`config.mk`:
```
export PLATFORM = ihp-sg13g2
export DESIGN_NAME = rv_load_store_unit
export DESIGN_NICKNAME = d
export VERILOG_FILES = /design/src/rtl/rv_load_store_unit.sv
export SDC_FILE = /design/constraint.sdc
export NUM_CORES = 1
export LEC_CHECK = 0
export ABC_AREA = 1
export BUFFER_PORTS_ARGS = -buffer_cell sg13g2_buf_4
export CORE_MARGIN = 24
export CORE_UTILIZATION = 45
export DETAILED_ROUTE_END_ITERATION = 8
export PLACE_DENSITY = 0.77
export SETUP_SLACK_MARGIN = 0.02
export SYNTH_ARGS = -nofsm -noshare
export SYNTH_HDL_FRONTEND = slang
export SYNTH_SLANG_ARGS = --single-unit
```
`constraint.sdc`:
```
create_clock -name clk_i -period 1.76 [get_ports clk_i]
set_input_delay 0.352 -clock clk_i [delete_from_list [all_inputs] [get_ports clk_i]]
set_output_delay 0.352 -clock clk_i [all_outputs]
set_load 0.01 [all_outputs]
```
`src/rtl/rv_load_store_unit.sv`:
```
// Data-memory access unit: alignment check, lane formatting, single-outstanding
// req/ack bus cycle with timeout, and registered load/store completion flags.
module rv_load_store_unit #(
  parameter int unsigned TIMEOUT = 255
) (
  input  logic        clk_i,
  input  logic        rst_i,
  input  logic        x_load_i,
  input  logic        x_store_i,
  input  logic [2:0]  x_fun_i,
  input  logic [31:0] x_addr_i,
  input  logic [31:0] x_store_value_i,
  input  logic        x_kill_i,
  input  logic        x_advance_i,
  output logic        dm_req_o,
  output logic        dm_we_o,
  output logic [31:0] dm_addr_o,
  output logic [31:0] dm_wdata_o,
  output logic [3:0]  dm_sel_o,
  input  logic        dm_ack_i,
  input  logic [31:0] dm_rdata_i,
  output logic [31:0] dm_data_l_o,
  output logic        dm_load_done_o,
  output logic        dm_store_done_o,
  output logic        dm_misaligned_o,
  output logic        dm_bus_error_o
);

  typedef enum logic [1:0] {S_IDLE, S_REQ, S_DONE, S_DRAIN} state_t;

  localparam logic [15:0] TIMEOUT_CNT = 16'(TIMEOUT);

  state_t      r_state;
  logic [15:0] r_cnt;
  logic        r_is_load;
  logic        r_killed;
  logic        r_req;
  logic        r_we;
  logic [31:0] r_addr;
  logic [31:0] r_wdata;
  logic [3:0]  r_sel;
  logic [31:0] r_data_l;
  logic        r_load_done;
  logic        r_store_done;
  logic        r_misaligned;
  logic        r_bus_error;

  logic        w_start;
  logic        w_misaligned;
  logic [3:0]  w_sel;
  logic [31:0] w_wdata;
  logic        w_killed;
  logic        w_unused_fun;

  // Signedness (fun[2]) only matters to writeback's extension logic.
  assign w_unused_fun = x_fun_i[2];
  assign w_start      = (x_load_i | x_store_i) & ~x_kill_i;
  assign w_killed     = r_killed | x_kill_i;

  // NOTE: every always_comb output gets a default first so no path leaves it unassigned (no latch).
  always_comb begin
    w_misaligned = 1'b0;
    w_sel        = 4'b1111;
    w_wdata      = x_store_value_i;
    case (x_fun_i[1:0])
      2'b00: begin
        w_sel   = 4'b0001 << x_addr_i[1:0];
        w_wdata = {4{x_store_value_i[7:0]}};
      end
      2'b01: begin
        w_misaligned = x_addr_i[0];
        w_sel        = x_addr_i[1] ? 4'b1100 : 4'b0011;
        w_wdata      = {2{x_store_value_i[15:0]}};
      end
      default: w_misaligned = |x_addr_i[1:0];
    endcase
  end

  // NOTE: sequential state uses non-blocking assignments only, so every register samples pre-edge values.
  always_ff @(posedge clk_i) begin
    if (rst_i) begin
      r_state      <= S_IDLE;
      r_cnt        <= '0;
      r_is_load    <= 1'b0;
      r_killed     <= 1'b0;
      r_req        <= 1'b0;
      r_we         <= 1'b0;
      r_addr       <= '0;
      r_wdata      <= '0;
      r_sel        <= '0;
      r_data_l     <= '0;
      r_load_done  <= 1'b0;
      r_store_done <= 1'b0;
      r_misaligned <= 1'b0;
      r_bus_error  <= 1'b0;
    end else begin
      case (r_state)
        S_IDLE: if (w_start) begin
          if (w_misaligned) begin
            r_misaligned <= 1'b1;
            r_load_done  <= x_load_i;
            r_store_done <= x_store_i;
            r_state      <= S_DONE;
          end else begin
            r_req     <= 1'b1;
            r_we      <= x_store_i;
            r_addr    <= {x_addr_i[31:2], 2'b00};
            r_sel     <= x_store_i ? w_sel : 4'b1111;
            r_wdata   <= w_wdata;
            r_is_load <= x_load_i;
            r_killed  <= 1'b0;
            r_cnt     <= '0;
            r_state   <= S_REQ;
          end
        end
        S_REQ: begin
          // Ack is tested first so it wins over a simultaneous terminal count.
          if (dm_ack_i) begin
            r_req <= 1'b0;
            if (w_killed) begin
              r_state <= S_DRAIN;
            end else begin
              r_state <= S_DONE;
              if (r_is_load) begin
                r_data_l    <= dm_rdata_i;
                r_load_done <= 1'b1;
              end else begin
                r_store_done <= 1'b1;
              end
            end
          end else if (r_cnt == TIMEOUT_CNT) begin
            r_req <= 1'b0;
            if (w_killed) begin
              r_state <= S_DRAIN;
            end else begin
              r_state     <= S_DONE;
              r_bus_error <= 1'b1;
              if (r_is_load) begin
                r_data_l    <= '0;
                r_load_done <= 1'b1;
              end else begin
                r_store_done <= 1'b1;
              end
            end
          end else begin
            r_cnt <= r_cnt + 16'd1;
            if (x_kill_i) r_killed <= 1'b1;
          end
        end
        S_DONE: if (x_advance_i | x_kill_i) begin
          r_load_done  <= 1'b0;
          r_store_done <= 1'b0;
          r_misaligned <= 1'b0;
          r_bus_error  <= 1'b0;
          r_state      <= S_IDLE;
        end
        default: r_state <= S_IDLE;
      endcase
    end
  end

  assign dm_req_o        = r_req;
  assign dm_we_o         = r_we;
  assign dm_addr_o       = r_addr;
  assign dm_wdata_o      = r_wdata;
  assign dm_sel_o        = r_sel;
  assign dm_data_l_o     = r_data_l;
  assign dm_load_done_o  = r_load_done;
  assign dm_store_done_o = r_store_done;
  assign dm_misaligned_o = r_misaligned;
  assign dm_bus_error_o  = r_bus_error;

endmodule

```
Word-level counts from Yosys, hierarchy flattened
Index checks and enable logic that the tools add are counted.
- add/subtract/negate cells: 1
- reductions and logical operators: 17
- equal/unequal tests: 14
- shift-type cells: 1
- div/mod/pow operators: 0
- bitwise operators: 7
- multiply operators: 0
- mux-type cells: 56
- order comparisons: 0
- operators by type and width (kind ; number):
    $mux 32 ; 6
    $mux 16 ; 4
    $pmux 32 s2 ; 1
    $pmux 16 s2 ; 1
    $mux 1 ; 28
    $ne 2x2->1 const B ; 9
    $add 16x1->16 const B ; 1
    $eq 16x8->1 const B ; 1
    $reduce_and 5->1 ; 3
    $reduce_and 4->1 ; 3
    $mux 2 ; 5
    $pmux 1 s2 ; 5
    $mux 4 ; 2
    $pmux 4 s2 ; 1
    $reduce_bool 2->1 ; 4
    $pmux 1 s3 ; 2
    $pmux 2 s3 ; 1
    $reduce_and 3->1 ; 2
    $reduce_and 6->1 ; 1
    $eq 2x1->1 const B ; 2
    $logic_not 2->1 ; 2
    $shl 1x2->4 const A ; 1
    $ne 3x3->1 const B ; 1
    $not 1->1 ; 3
    5 further kinds ; 7
- latch bits: 0
- input port bits: 106
- ROM bits: 0
- output and inout bits: 106
- memories: 0
- logic and storage cells: 110
- bits in registers: 124
- bits in writable memories: 0

Depth between registers and ports, before layout
Gate-level depths: netlist of run 1.
- depth after elaboration: 5
- mapped depth: 13
- gate-level depth less buffers: 13

Worst setup path before layout of run 1
No wires, ideal clock.
- path kind: input-to-reg
- from: in x_fun_i[1]
- to: reg r_wdata[24] (netlist: dm_wdata_o[24])
- path buffers: 5
- stages on the path: 13
- data arrival time: 1.309 ns
- library setup time: 0.124 ns
- path slack: 0.327 ns
- required time: 1.636 ns
- cell sequence: buf_8 nand2b_2 buf_8 a22oi_1 nand2_2 inv_1 nand2_1 buf_4 inv_2 buf_8 buf_8 o21ai_1 a21oi_1
- longest elaborated chain between the ends: 4
- elaborated cells between the ends (all ways): 6
- those cells by class: 1 x eq/ne; 2 x mux; 1 x bitwise; 2 x reduce/logical
- ends and longest elaborated chain (element ; line ; source):
    from (decl) ; 10 ; input logic [2:0] x_fun_i,
    $eq 2x1->1 or $logic_not 2->1 (tied branches) ; 65 ; case (x_fun_i[1:0])
    $pmux 1 s2 ; 65 ;
    $not 1->1 (no source line) ; -- ;
    $reduce_and 3->1 (no source line) ; -- ;
    to (signal assigned) ; 109 ; r_wdata <= w_wdata;
    to (decl) ; 40 ; logic [31:0] r_wdata;
Parallel ways exist; a longest one is shown, timed or not.
A chain may end at the register's enable or synchronous reset.

Final worst setup path of run 1
- from: reg r_state[0]
- to: reg r_data_l[9] (netlist: dm_data_l_o[9])
- longest elaborated chain between the ends: 2
- ends and longest elaborated chain (element ; line ; source):
    from (decl) ; 33 ; state_t r_state;
    from (signal assigned) ; 82 ; r_state <= S_IDLE;
    from (signal assigned) ; 103 ; r_state <= S_DONE;
    from (signal assigned) ; 113 ; r_state <= S_REQ;
    $eq 2x1->1 ; 97 ; case (r_state)
    $reduce_and 4->1 (no source line) ; -- ;
    to (signal assigned) ; 125 ; r_data_l <= dm_rdata_i;
    to (decl) ; 42 ; logic [31:0] r_data_l;
No other way between the ends.

==> results.yml, run 1 <==
floorplan:
  start_util_pct: 46.3
  rows: 39
  die_h_um: 199
  core_area_um2: 22200
  taps: 0
  fp.dieW_um: 199
  die-area_um2: 39700
  io_pins: 212
worst_setup_path:
  arrival_ns: 1.73
  critPathMaxFanout: 8
  cpPeakStageDelay_ns: 0.24
  cp-start-kind: "flop"
  worstPathCellList: "inv_1, nor2_2, nand2_1, nor3_1, and2_1, buf_1, a22oi_1, nor2_1"
  crit_type: "reg -> reg"
  end_kind: "flop"
  critPathSlowestCell: "dfrbpq_1"
  cp.required_ns: 1.99
synth:
  ys_warn_count: 1
  synth.cell_area_um2: 10300
  synthCells: 612
  synth-seq-area-share_pct: 59.1
  syn_avg_cell_area_um2: 16.8
  synth.distinct_cells: 28
  ys_ff_latch: 124
timing:
  rsz0062_at_grt: "false"
  setup_viol: 0
  hold_viol: 0
  slew_viol_final: 0
  slew_headroom_pct: 84.1
  drv_fanout: 1
  max_freq_mhz: 667
  fin_tns_setup_ns: 0
  fin_ws_ns: 0.261
  clock_skew_ns: 0.00657
  worst_slew_pin_slew_ns: 0.399
  post-route-min-period_ns: 1.50
  fin_crit_sh_pct: 85.2
global_route:
  grt_pass1_vias: 5464
  grt_max_degree: 17
  antenna_found_initial: 0
  grt_pass1_wl_um: 38100
  overflow: 0
  grtUsageTotal_pct: 8.66
layout:
  final_common_cell: "buf_4"
  area_delta_synth_final_pct: 53.1
  nNetsFinal: 1117
  fin_area_um2: 15700
  layout-drive-gt1-share_pct: 27.5
  n_antenna_cell: 0
  final_cell_mix: "209 x buf_4, 124 x dfrbpq_1, 124 x tiehi"
clock_network:
  root_buffer: "buf_8"
  ctsResizeCount: 0
  path_clk_slew_ns: 0.02
  cts_tree: "built"
  cts.htree.levels: 5
  cts_sinks: 124
  cts_buffers: 49
  clock_latency_ns: 0.37
  hold_buffers: 0
  postCtsSetupRepairBufs: 0
  cts_max_path_buffers: 3
hold_path:
  min_path_type: "in -> reg"
detailed_routing:
  wirelength_um: 25700
  wl_per_cell_um: 25.3
  dr_wl_metal3_um: 11100
  vias: 5260
  dr.pass1.iters: 4
  drt_iter0_drc: 217
  metal4WireLength_um: 900
  via_per_inst: 5.19
  metal2_length_um: 13600
  drc: 0
  antenna_left: 0
place:
  place_ws_ns: 0.0133
  place_congestion: 0.574
  place_hpwl_um: 20300
  dpl-instance-area_um2: 14200
  port_buffers: 208
pwr:
  powerDensity_nw_per_um2: 552
  vdd_drop_max_v: 0.00923
  p_leak_uw: 0.533
flow_run:
  cap_violations: 0
outcome:
  status: "complete, but fails checks"
  violations: "max-fanout violations"
==> state kept, by name, summed over array words and instances (netlist names), 2 cells and up <==
register / cells
r_cnt: 16
dm_sel_o: 4
dm_data_l_o: 32
dm_wdata_o: 32
r_state: 2
dm_addr_o: 30
==> synthesized netlist by cell type <==
cell type / count / area share, %
a21oi_1: 98 / 8.6
a221oi_1: 9 / 1.3
a22oi_1: 35 / 3.7
and2_1: 2 / 0.18
and3_1: 2 / 0.25
buf_1: 24 / 1.7
buf_2: 10 / 0.88
buf_4: 2 / 0.28
buf_8: 5 / 1.1
dfrbpq_1: 124 / 59
inv_1: 66 / 3.5
inv_2: 4 / 0.28
nand2_1: 25 / 1.8
nand2_2: 6 / 0.64
nand2b_1: 1 / 0.088
nand2b_2: 1 / 0.14
nand3_1: 8 / 0.71
nand4_1: 1 / 0.11
nor2_1: 65 / 4.6
nor2_2: 4 / 0.42
nor2b_1: 23 / 2.0
nor3_1: 13 / 1.1
nor3_2: 1 / 0.16
nor4_1: 2 / 0.21
o21ai_1: 78 / 6.9
or2_1: 1 / 0.088
tiehi: 1 / 0.071
tielo: 1 / 0.071
==> stage by stage <==
step	instances	utilization (%)	total power (µW)	hold slack, ns
floorplan	736	-	4510	0.274
global placement	960	64.0	4920	0.278
detailed placement	960	64.0	4940	0.280
CTS	1013	70.9	8710	0.150
global route	1013	70.9	8960	0.145
finish	1013	70.9	8690	0.163
==> report_power, final <==
group          internal, µW  switching [µW]
registers              4060            68.0
logic                   389             401
clock network          2690            1070
total                  7140            1540
==> worst paths after layout <==
check             startpoint              end  slack, ns  depth (start not counted)
max reg2reg       r_state[0]   dm_data_l_o[9]       0.26                          8
max               r_state[0]   dm_data_l_o[9]       0.26                          8
min reg2reg  dm_store_done_o  dm_store_done_o       0.28                          2
min                    rst_i       r_state[0]       0.16                          2
==> worst max-delay path, delay by kind of cell (launching register included) <==
kind / cells / cell delay (ns)
buffers and inverters: 2 / 0.32
flip-flops: 1 / 0.24
AO/OA/AOI/OAI: 1 / 0.14
AND/OR/NAND/NOR: 5 / 0.67
==> layout make-up <==
cell class	instances	area [µm²]
Clock buffer	49	1500
Tie cell	126	914
Timing Repair Buffer	265	3450
Multi-Input combinational cell	375	3390
Sequential cell	124	6070
Inverter	70	388
Fill cell	1037	6470
Clock inverter	4	21.8
==> cell families (layout without fill, tap and decap cells) <==
| group | count (synthesis) | in the layout | share of synthesized area [%] |
|---|---|---|---|
| DFF | 124 | 124 | 59.1 |
| AOI/OAI and AO/OA | 220 | 220 | 20.5 |
| buffers and inverters | 111 | 388 | 7.78 |
| other | 2 | 126 | 0.141 |
| and+or+nand+nor | 155 | 155 | 12.5 |
==> routing by layer <==
metal | share of wire (%) | vias up | track usage (%)
Metal2 | 53 | 2339 | 21.8
Metal1 | - | 2842 | -
Metal5 | 0 | - | 0
Metal4 | 3.5 | 0 | 0.124
Metal3 | 43 | 79 | 13.6
Note: power is estimated with default switching activity, not from simulation.
==> inputs of run 2 (changes only) <==
--- a/config.mk
+++ b/config.mk
@@ -7,7 +7,7 @@
 export LEC_CHECK = 0
 export ABC_AREA = 1
 export BUFFER_PORTS_ARGS = -buffer_cell sg13g2_buf_4
-export CORE_MARGIN = 24
+export CORE_MARGIN = 35
 export CORE_UTILIZATION = 45
 export DETAILED_ROUTE_END_ITERATION = 8
 export PLACE_DENSITY = 0.77
==> run 2 against run 1 <==
The flow still finishes with violations (max-fanout violations). Sequential cell count stayed put. Highest routed layer unchanged. Register-to-register slack worse by 0.02 ns. Sequential power hardly changed. Design area is 0.38% higher. Largest power group unchanged. Clock power hardly changed. Total power hardly changed. Non-clock buffer count is 5 higher. Utilization is 0.27 points higher. Count of clock-buffer cells in the layout stayed put. Combinational power is 1% higher. Clock skew is 0.0026 ns lower.
==> results.yml, run 2 (synthesis results as in run 1) <==
timing:
  setup_viol: 0
  fin_tns_setup_ns: 0
  rsz0062_at_grt: "false"
  fin_crit_sh_pct: 86.1
  holdWs_ns: 0.151
  worst_slew_pin_slew_ns: 0.359
  max_freq_mhz: 660
  post-route-min-period_ns: 1.52
  slew_headroom_pct: 85.7
  slew_viol_final: 0
  clock_skew_ns: 0.00399
  drv_fanout: 1
  hold_viol: 0
clock_network:
  cts_sinks: 124
  cts_buffers: 49
  cts.htree.levels: 5
  cts_max_path_buffers: 3
  hold_buffers: 0
  path_clk_slew_ns: 0.02
  clock_latency_ns: 0.36
  root_buffer: "buf_8"
  postCtsSetupRepairBufs: 0
  cts_tree: "built"
  ctsResizeCount: 0
detailed_routing:
  via_per_inst: 5.21
  wl_per_cell_um: 27.5
  vias: 5304
  wirelength_um: 28000
  drt_iter0_drc: 255
  drc: 0
  dr.pass1.iters: 4
  antenna_left: 0
outcome:
  violations: "max-fanout violations"
  status: "complete, but fails checks"
layout:
  final_cell_mix: "209 x buf_4, 124 x dfrbpq_1, 124 x tiehi"
  area_delta_synth_final_pct: 53.7
  final_common_cell: "buf_4"
  layout-drive-gt1-share_pct: 27.1
  fin_area_um2: 15800
  n_antenna_cell: 0
  nNetsFinal: 1122
worst_setup_path:
  end_kind: "flop"
  critPathMaxFanout: 8
  arrival_ns: 1.74
  cp-start-kind: "flop"
  cp.required_ns: 1.99
  crit_type: "reg -> reg"
floorplan:
  rows: 39
  taps: 0
  start_util_pct: 46.3
  core_area_um2: 22200
  fp.dieW_um: 221
  io_pins: 212
  die-area_um2: 48900
  die_h_um: 221
place:
  dpl-instance-area_um2: 14300
  place_congestion: 0.576
  port_buffers: 208
  place_hpwl_um: 23000
global_route:
  antenna_found_initial: 0
  grt_pass1_vias: 5488
  overflow: 0
  grtUsageTotal_pct: 7.46
  grt_max_degree: 17
  grt_pass1_wl_um: 40000
pwr:
  powerDensity_nw_per_um2: 550
  vdd_drop_max_v: 0.0141
  p_leak_uw: 0.531
  power.total_uw: 8690
flow_run:
  cap_violations: 0
hold_path:
  min_path_type: "in -> reg"
[run 2: cell types whose count changed in the layout (fill, tap and decap cells not counted), sizes merged]
cell / previous run / this run
buf: 314 / 319
[run 2: where the power goes]
group          total, µW  internal, µW  switching, µW
Sequential          4130          4060           68.7
Clock               3760          2690           1070
Combinational        801           394            406
Total               8690          7150           1540
[run 2: metal layers]
metal / wire (µm) / GRT usage, %
Metal5: 0 / 0
Metal4: 516 / 0
Metal3: 12400 / 12.1
Metal2: 15100 / 18.3
[run 2: final cells by class]
class | instances | area (µm²)
Multi-Input combinational cell | 375 | 3390
Fill cell | 1037 | 6410
Clock inverter | 4 | 21.8
Sequential cell | 124 | 6070
Timing Repair Buffer | 270 | 3510
Clock buffer | 49 | 1500
Inverter | 70 | 388
Tie cell | 126 | 914
[run 2: final timing paths]
path                 startpoint         endpoint  slack [ns]  depth (start not counted)
setup reg to reg     r_state[0]   dm_data_l_o[9]        0.24                          8
hold / removal            rst_i  dm_data_l_o[13]        0.15                          2
hold reg to reg   dm_addr_o[18]    dm_addr_o[18]        0.29                          2
setup / recovery     r_state[0]   dm_data_l_o[9]        0.24                          8
[run 2: critical path, cell delays in order, from the launching register on]
cell      delay (ns)
dfrbpq_1        0.23
inv_1           0.09
nor2_2          0.13
nand2_1         0.11
nor3_1          0.14
and2_1          0.22
buf_1           0.21
a22oi_1         0.13
nor2_1          0.10
[run 2: per-stage QoR]
step | cells | utilization (%) | setup slack (ns)
6_report | 1018 | 71.1 | 0.244
5_1_grt | 1018 | 71.1 | 0.126
4_1_cts | 1018 | 71.1 | 0.219
3_5_place_dp | 965 | 64.3 | 0.0684
3_3_place_gp | 965 | 64.3 | 0.111
2_1_floorplan | 736 | - | 0.327
==> inputs of run 3 (changes only) <==
==> constraint.sdc (replaced) <==
create_clock -name clk_i -period 1.9 [get_ports clk_i]
set_input_delay 0.38 -clock clk_i [delete_from_list [all_inputs] [get_ports clk_i]]
set_output_delay 0.38 -clock clk_i [all_outputs]
set_load 0.01 [all_outputs]
==> run 3 against run 2 <==
The run still ends with max-fanout violations unresolved. First-iteration DRC count increased by 3.1%. Utilization decreased by 0.20 points. Clock skew is 0.0025 ns higher. Setup slack improved by 0.10 ns. Critical path depth is 1 higher. Routed wire length up 2.1%. Sequential share of layout area up 0.11 points. Sequential cell count unchanged. Cell count about the same. Non-clock buffer count shrank 1. Design area is 0.28% lower. Sequential power fell by 7.5%. Critical path type unchanged. Largest cell class unchanged. Largest power group unchanged.
==> results.yml, run 3 (synthesis results as in run 1) <==
timing:
  hold_viol: 0
  holdWs_ns: 0.178
  setup_viol: 0
  max_freq_mhz: 644
  drv_fanout: 1
  worst_slew_pin_slew_ns: 0.394
  slew_headroom_pct: 84.3
  slew_viol_final: 0
  clock_skew_ns: 0.00653
  post-route-min-period_ns: 1.55
  fin_crit_sh_pct: 81.7
  fin_tns_setup_ns: 0
  rsz0062_at_grt: "false"
detailed_routing:
  drt_iter0_drc: 263
  dr.pass1.iters: 4
  antenna_left: 0
  wl_per_cell_um: 28.1
  vias: 5324
  wirelength_um: 28600
  drc: 0
  via_per_inst: 5.24
layout:
  final_common_cell: "buf_4"
  area_delta_synth_final_pct: 53.3
  layout-drive-gt1-share_pct: 27.0
  n_antenna_cell: 0
  final_cells: 1017
  nNetsFinal: 1121
  final_cell_mix: "208 x buf_4, 124 x dfrbpq_1, 124 x tiehi"
  fin_util_pct: 70.9
flow_run:
  cap_violations: 0
global_route:
  grt_max_degree: 17
  grt_pass1_wl_um: 41000
  grtUsageTotal_pct: 7.66
  overflow: 0
  antenna_found_initial: 0
  grt_pass1_vias: 5561
place:
  place_congestion: 0.578
  place_hpwl_um: 23300
  port_buffers: 208
  place_inst: 964
floorplan:
  io_pins: 212
  core_area_um2: 22200
  rows: 39
  die_h_um: 221
  taps: 0
  fp.dieW_um: 221
  die-area_um2: 48900
  start_util_pct: 46.3
worst_setup_path:
  r2r_cells: 9
  critPathSlowestCell: "dfrbpq_1"
  arrival_ns: 1.79
  crit_type: "reg -> reg"
  cp-start-kind: "flop"
  worstPathCellList: "inv_1, nor2_2, nand2_1, nor3_1, and2_1, buf_2, buf_1, a22oi_1, nor2_1"
  r2r-end: "dm_data_l_o[5]"
  cp.required_ns: 2.14
  critPathMaxFanout: 8
  cpPeakStageDelay_ns: 0.23
  end_kind: "flop"
  worstReg2RegStart: "r_state[0]"
  r2r_slack_ns: 0.35
pwr:
  vdd_drop_max_v: 0.0137
  powerDensity_nw_per_um2: 511
  p_leak_uw: 0.534
hold_path:
  hp-start: "rst_i"
  min_path_type: "in -> reg"
  min_to: "dm_data_l_o[20]"
  min_path_cells: 2
clock_network:
  cts_sinks: 124
  cts_tree: "built"
  clock_latency_ns: 0.37
  path_clk_slew_ns: 0.02
  hold_buffers: 0
  postCtsSetupRepairBufs: 0
  cts_buffers: 49
  ctsResizeCount: 0
  cts.htree.levels: 5
  cts_max_path_buffers: 3
  root_buffer: "buf_8"
outcome:
  violations: "max-fanout violations"
  status: "complete, but fails checks"
==> run 3: cell count changes in the layout (fill, tap and decap cells not counted) <==
cell,before,now
buf_2,0,2
buf_4,209,208
buf_8,35,33
==> run 3: worst max-delay path by stage <==
stage / depth (start not counted) / slack (ns) / end / start
CTS: 9 / 0.36 / dm_data_l_o[4] / r_state[0]
global route: 9 / 0.23 / dm_data_l_o[10] / r_state[0]
finish: 9 / 0.35 / dm_data_l_o[5] / r_state[0]
global placement: 11 / 0.08 / dm_addr_o[3] / x_fun_i[1]
floorplan: 13 / 0.44 / dm_wdata_o[24] / x_fun_i[1]
detailed placement: 11 / 0.04 / dm_addr_o[15] / x_fun_i[1]
==> run 3: critical path: cells and delay by family (launching register included) <==
kind,cells,cell delay (ns)
DFF,1,0.23
and+or+nand+nor,5,0.67
buffers and inverters,3,0.41
AOI/OAI and AO/OA,1,0.11
==> run 3: layout make-up <==
class / instances / area (µm²)
fillers: 1033 / 6460
flip-flops and latches: 124 / 6070
clock inverters: 4 / 21.8
multi-input cells: 375 / 3390
inverters: 70 / 388
tie cells: 126 / 914
clock buffers: 49 / 1500
repair buffers: 269 / 3470
==> run 3: routing by layer <==
| layer | track usage [%] | up-vias | routed length (µm) |
|---|---|---|---|
| Metal1 | - | 2867 | - |
| Metal4 | 0 | 0 | 446 |
| Metal2 | 19.1 | 2381 | 15700 |
| Metal3 | 12.3 | 76 | 12400 |
| Metal5 | 0 | - | 0 |
==> run 3: where the power goes <==
| part | switching, µW | total, µW | internal (µW) |
|---|---|---|---|
| registers | 61.4 | 3820 | 3760 |
| clock network | 995 | 3490 | 2500 |
| logic | 385 | 744 | 359 |
| total | 1440 | 8060 | 6620 |
==> run 3: through the flow <==
stage          power, µW  worst slack, ns  instance area [µm²]
2_1_floorplan       4180            0.439                11200
3_3_place_gp        4570           0.0833                14200
3_5_place_dp        4590           0.0377                14200
4_1_cts             8100            0.360                15800
5_1_grt             8310            0.226                15800
6_report            8060            0.348                15800
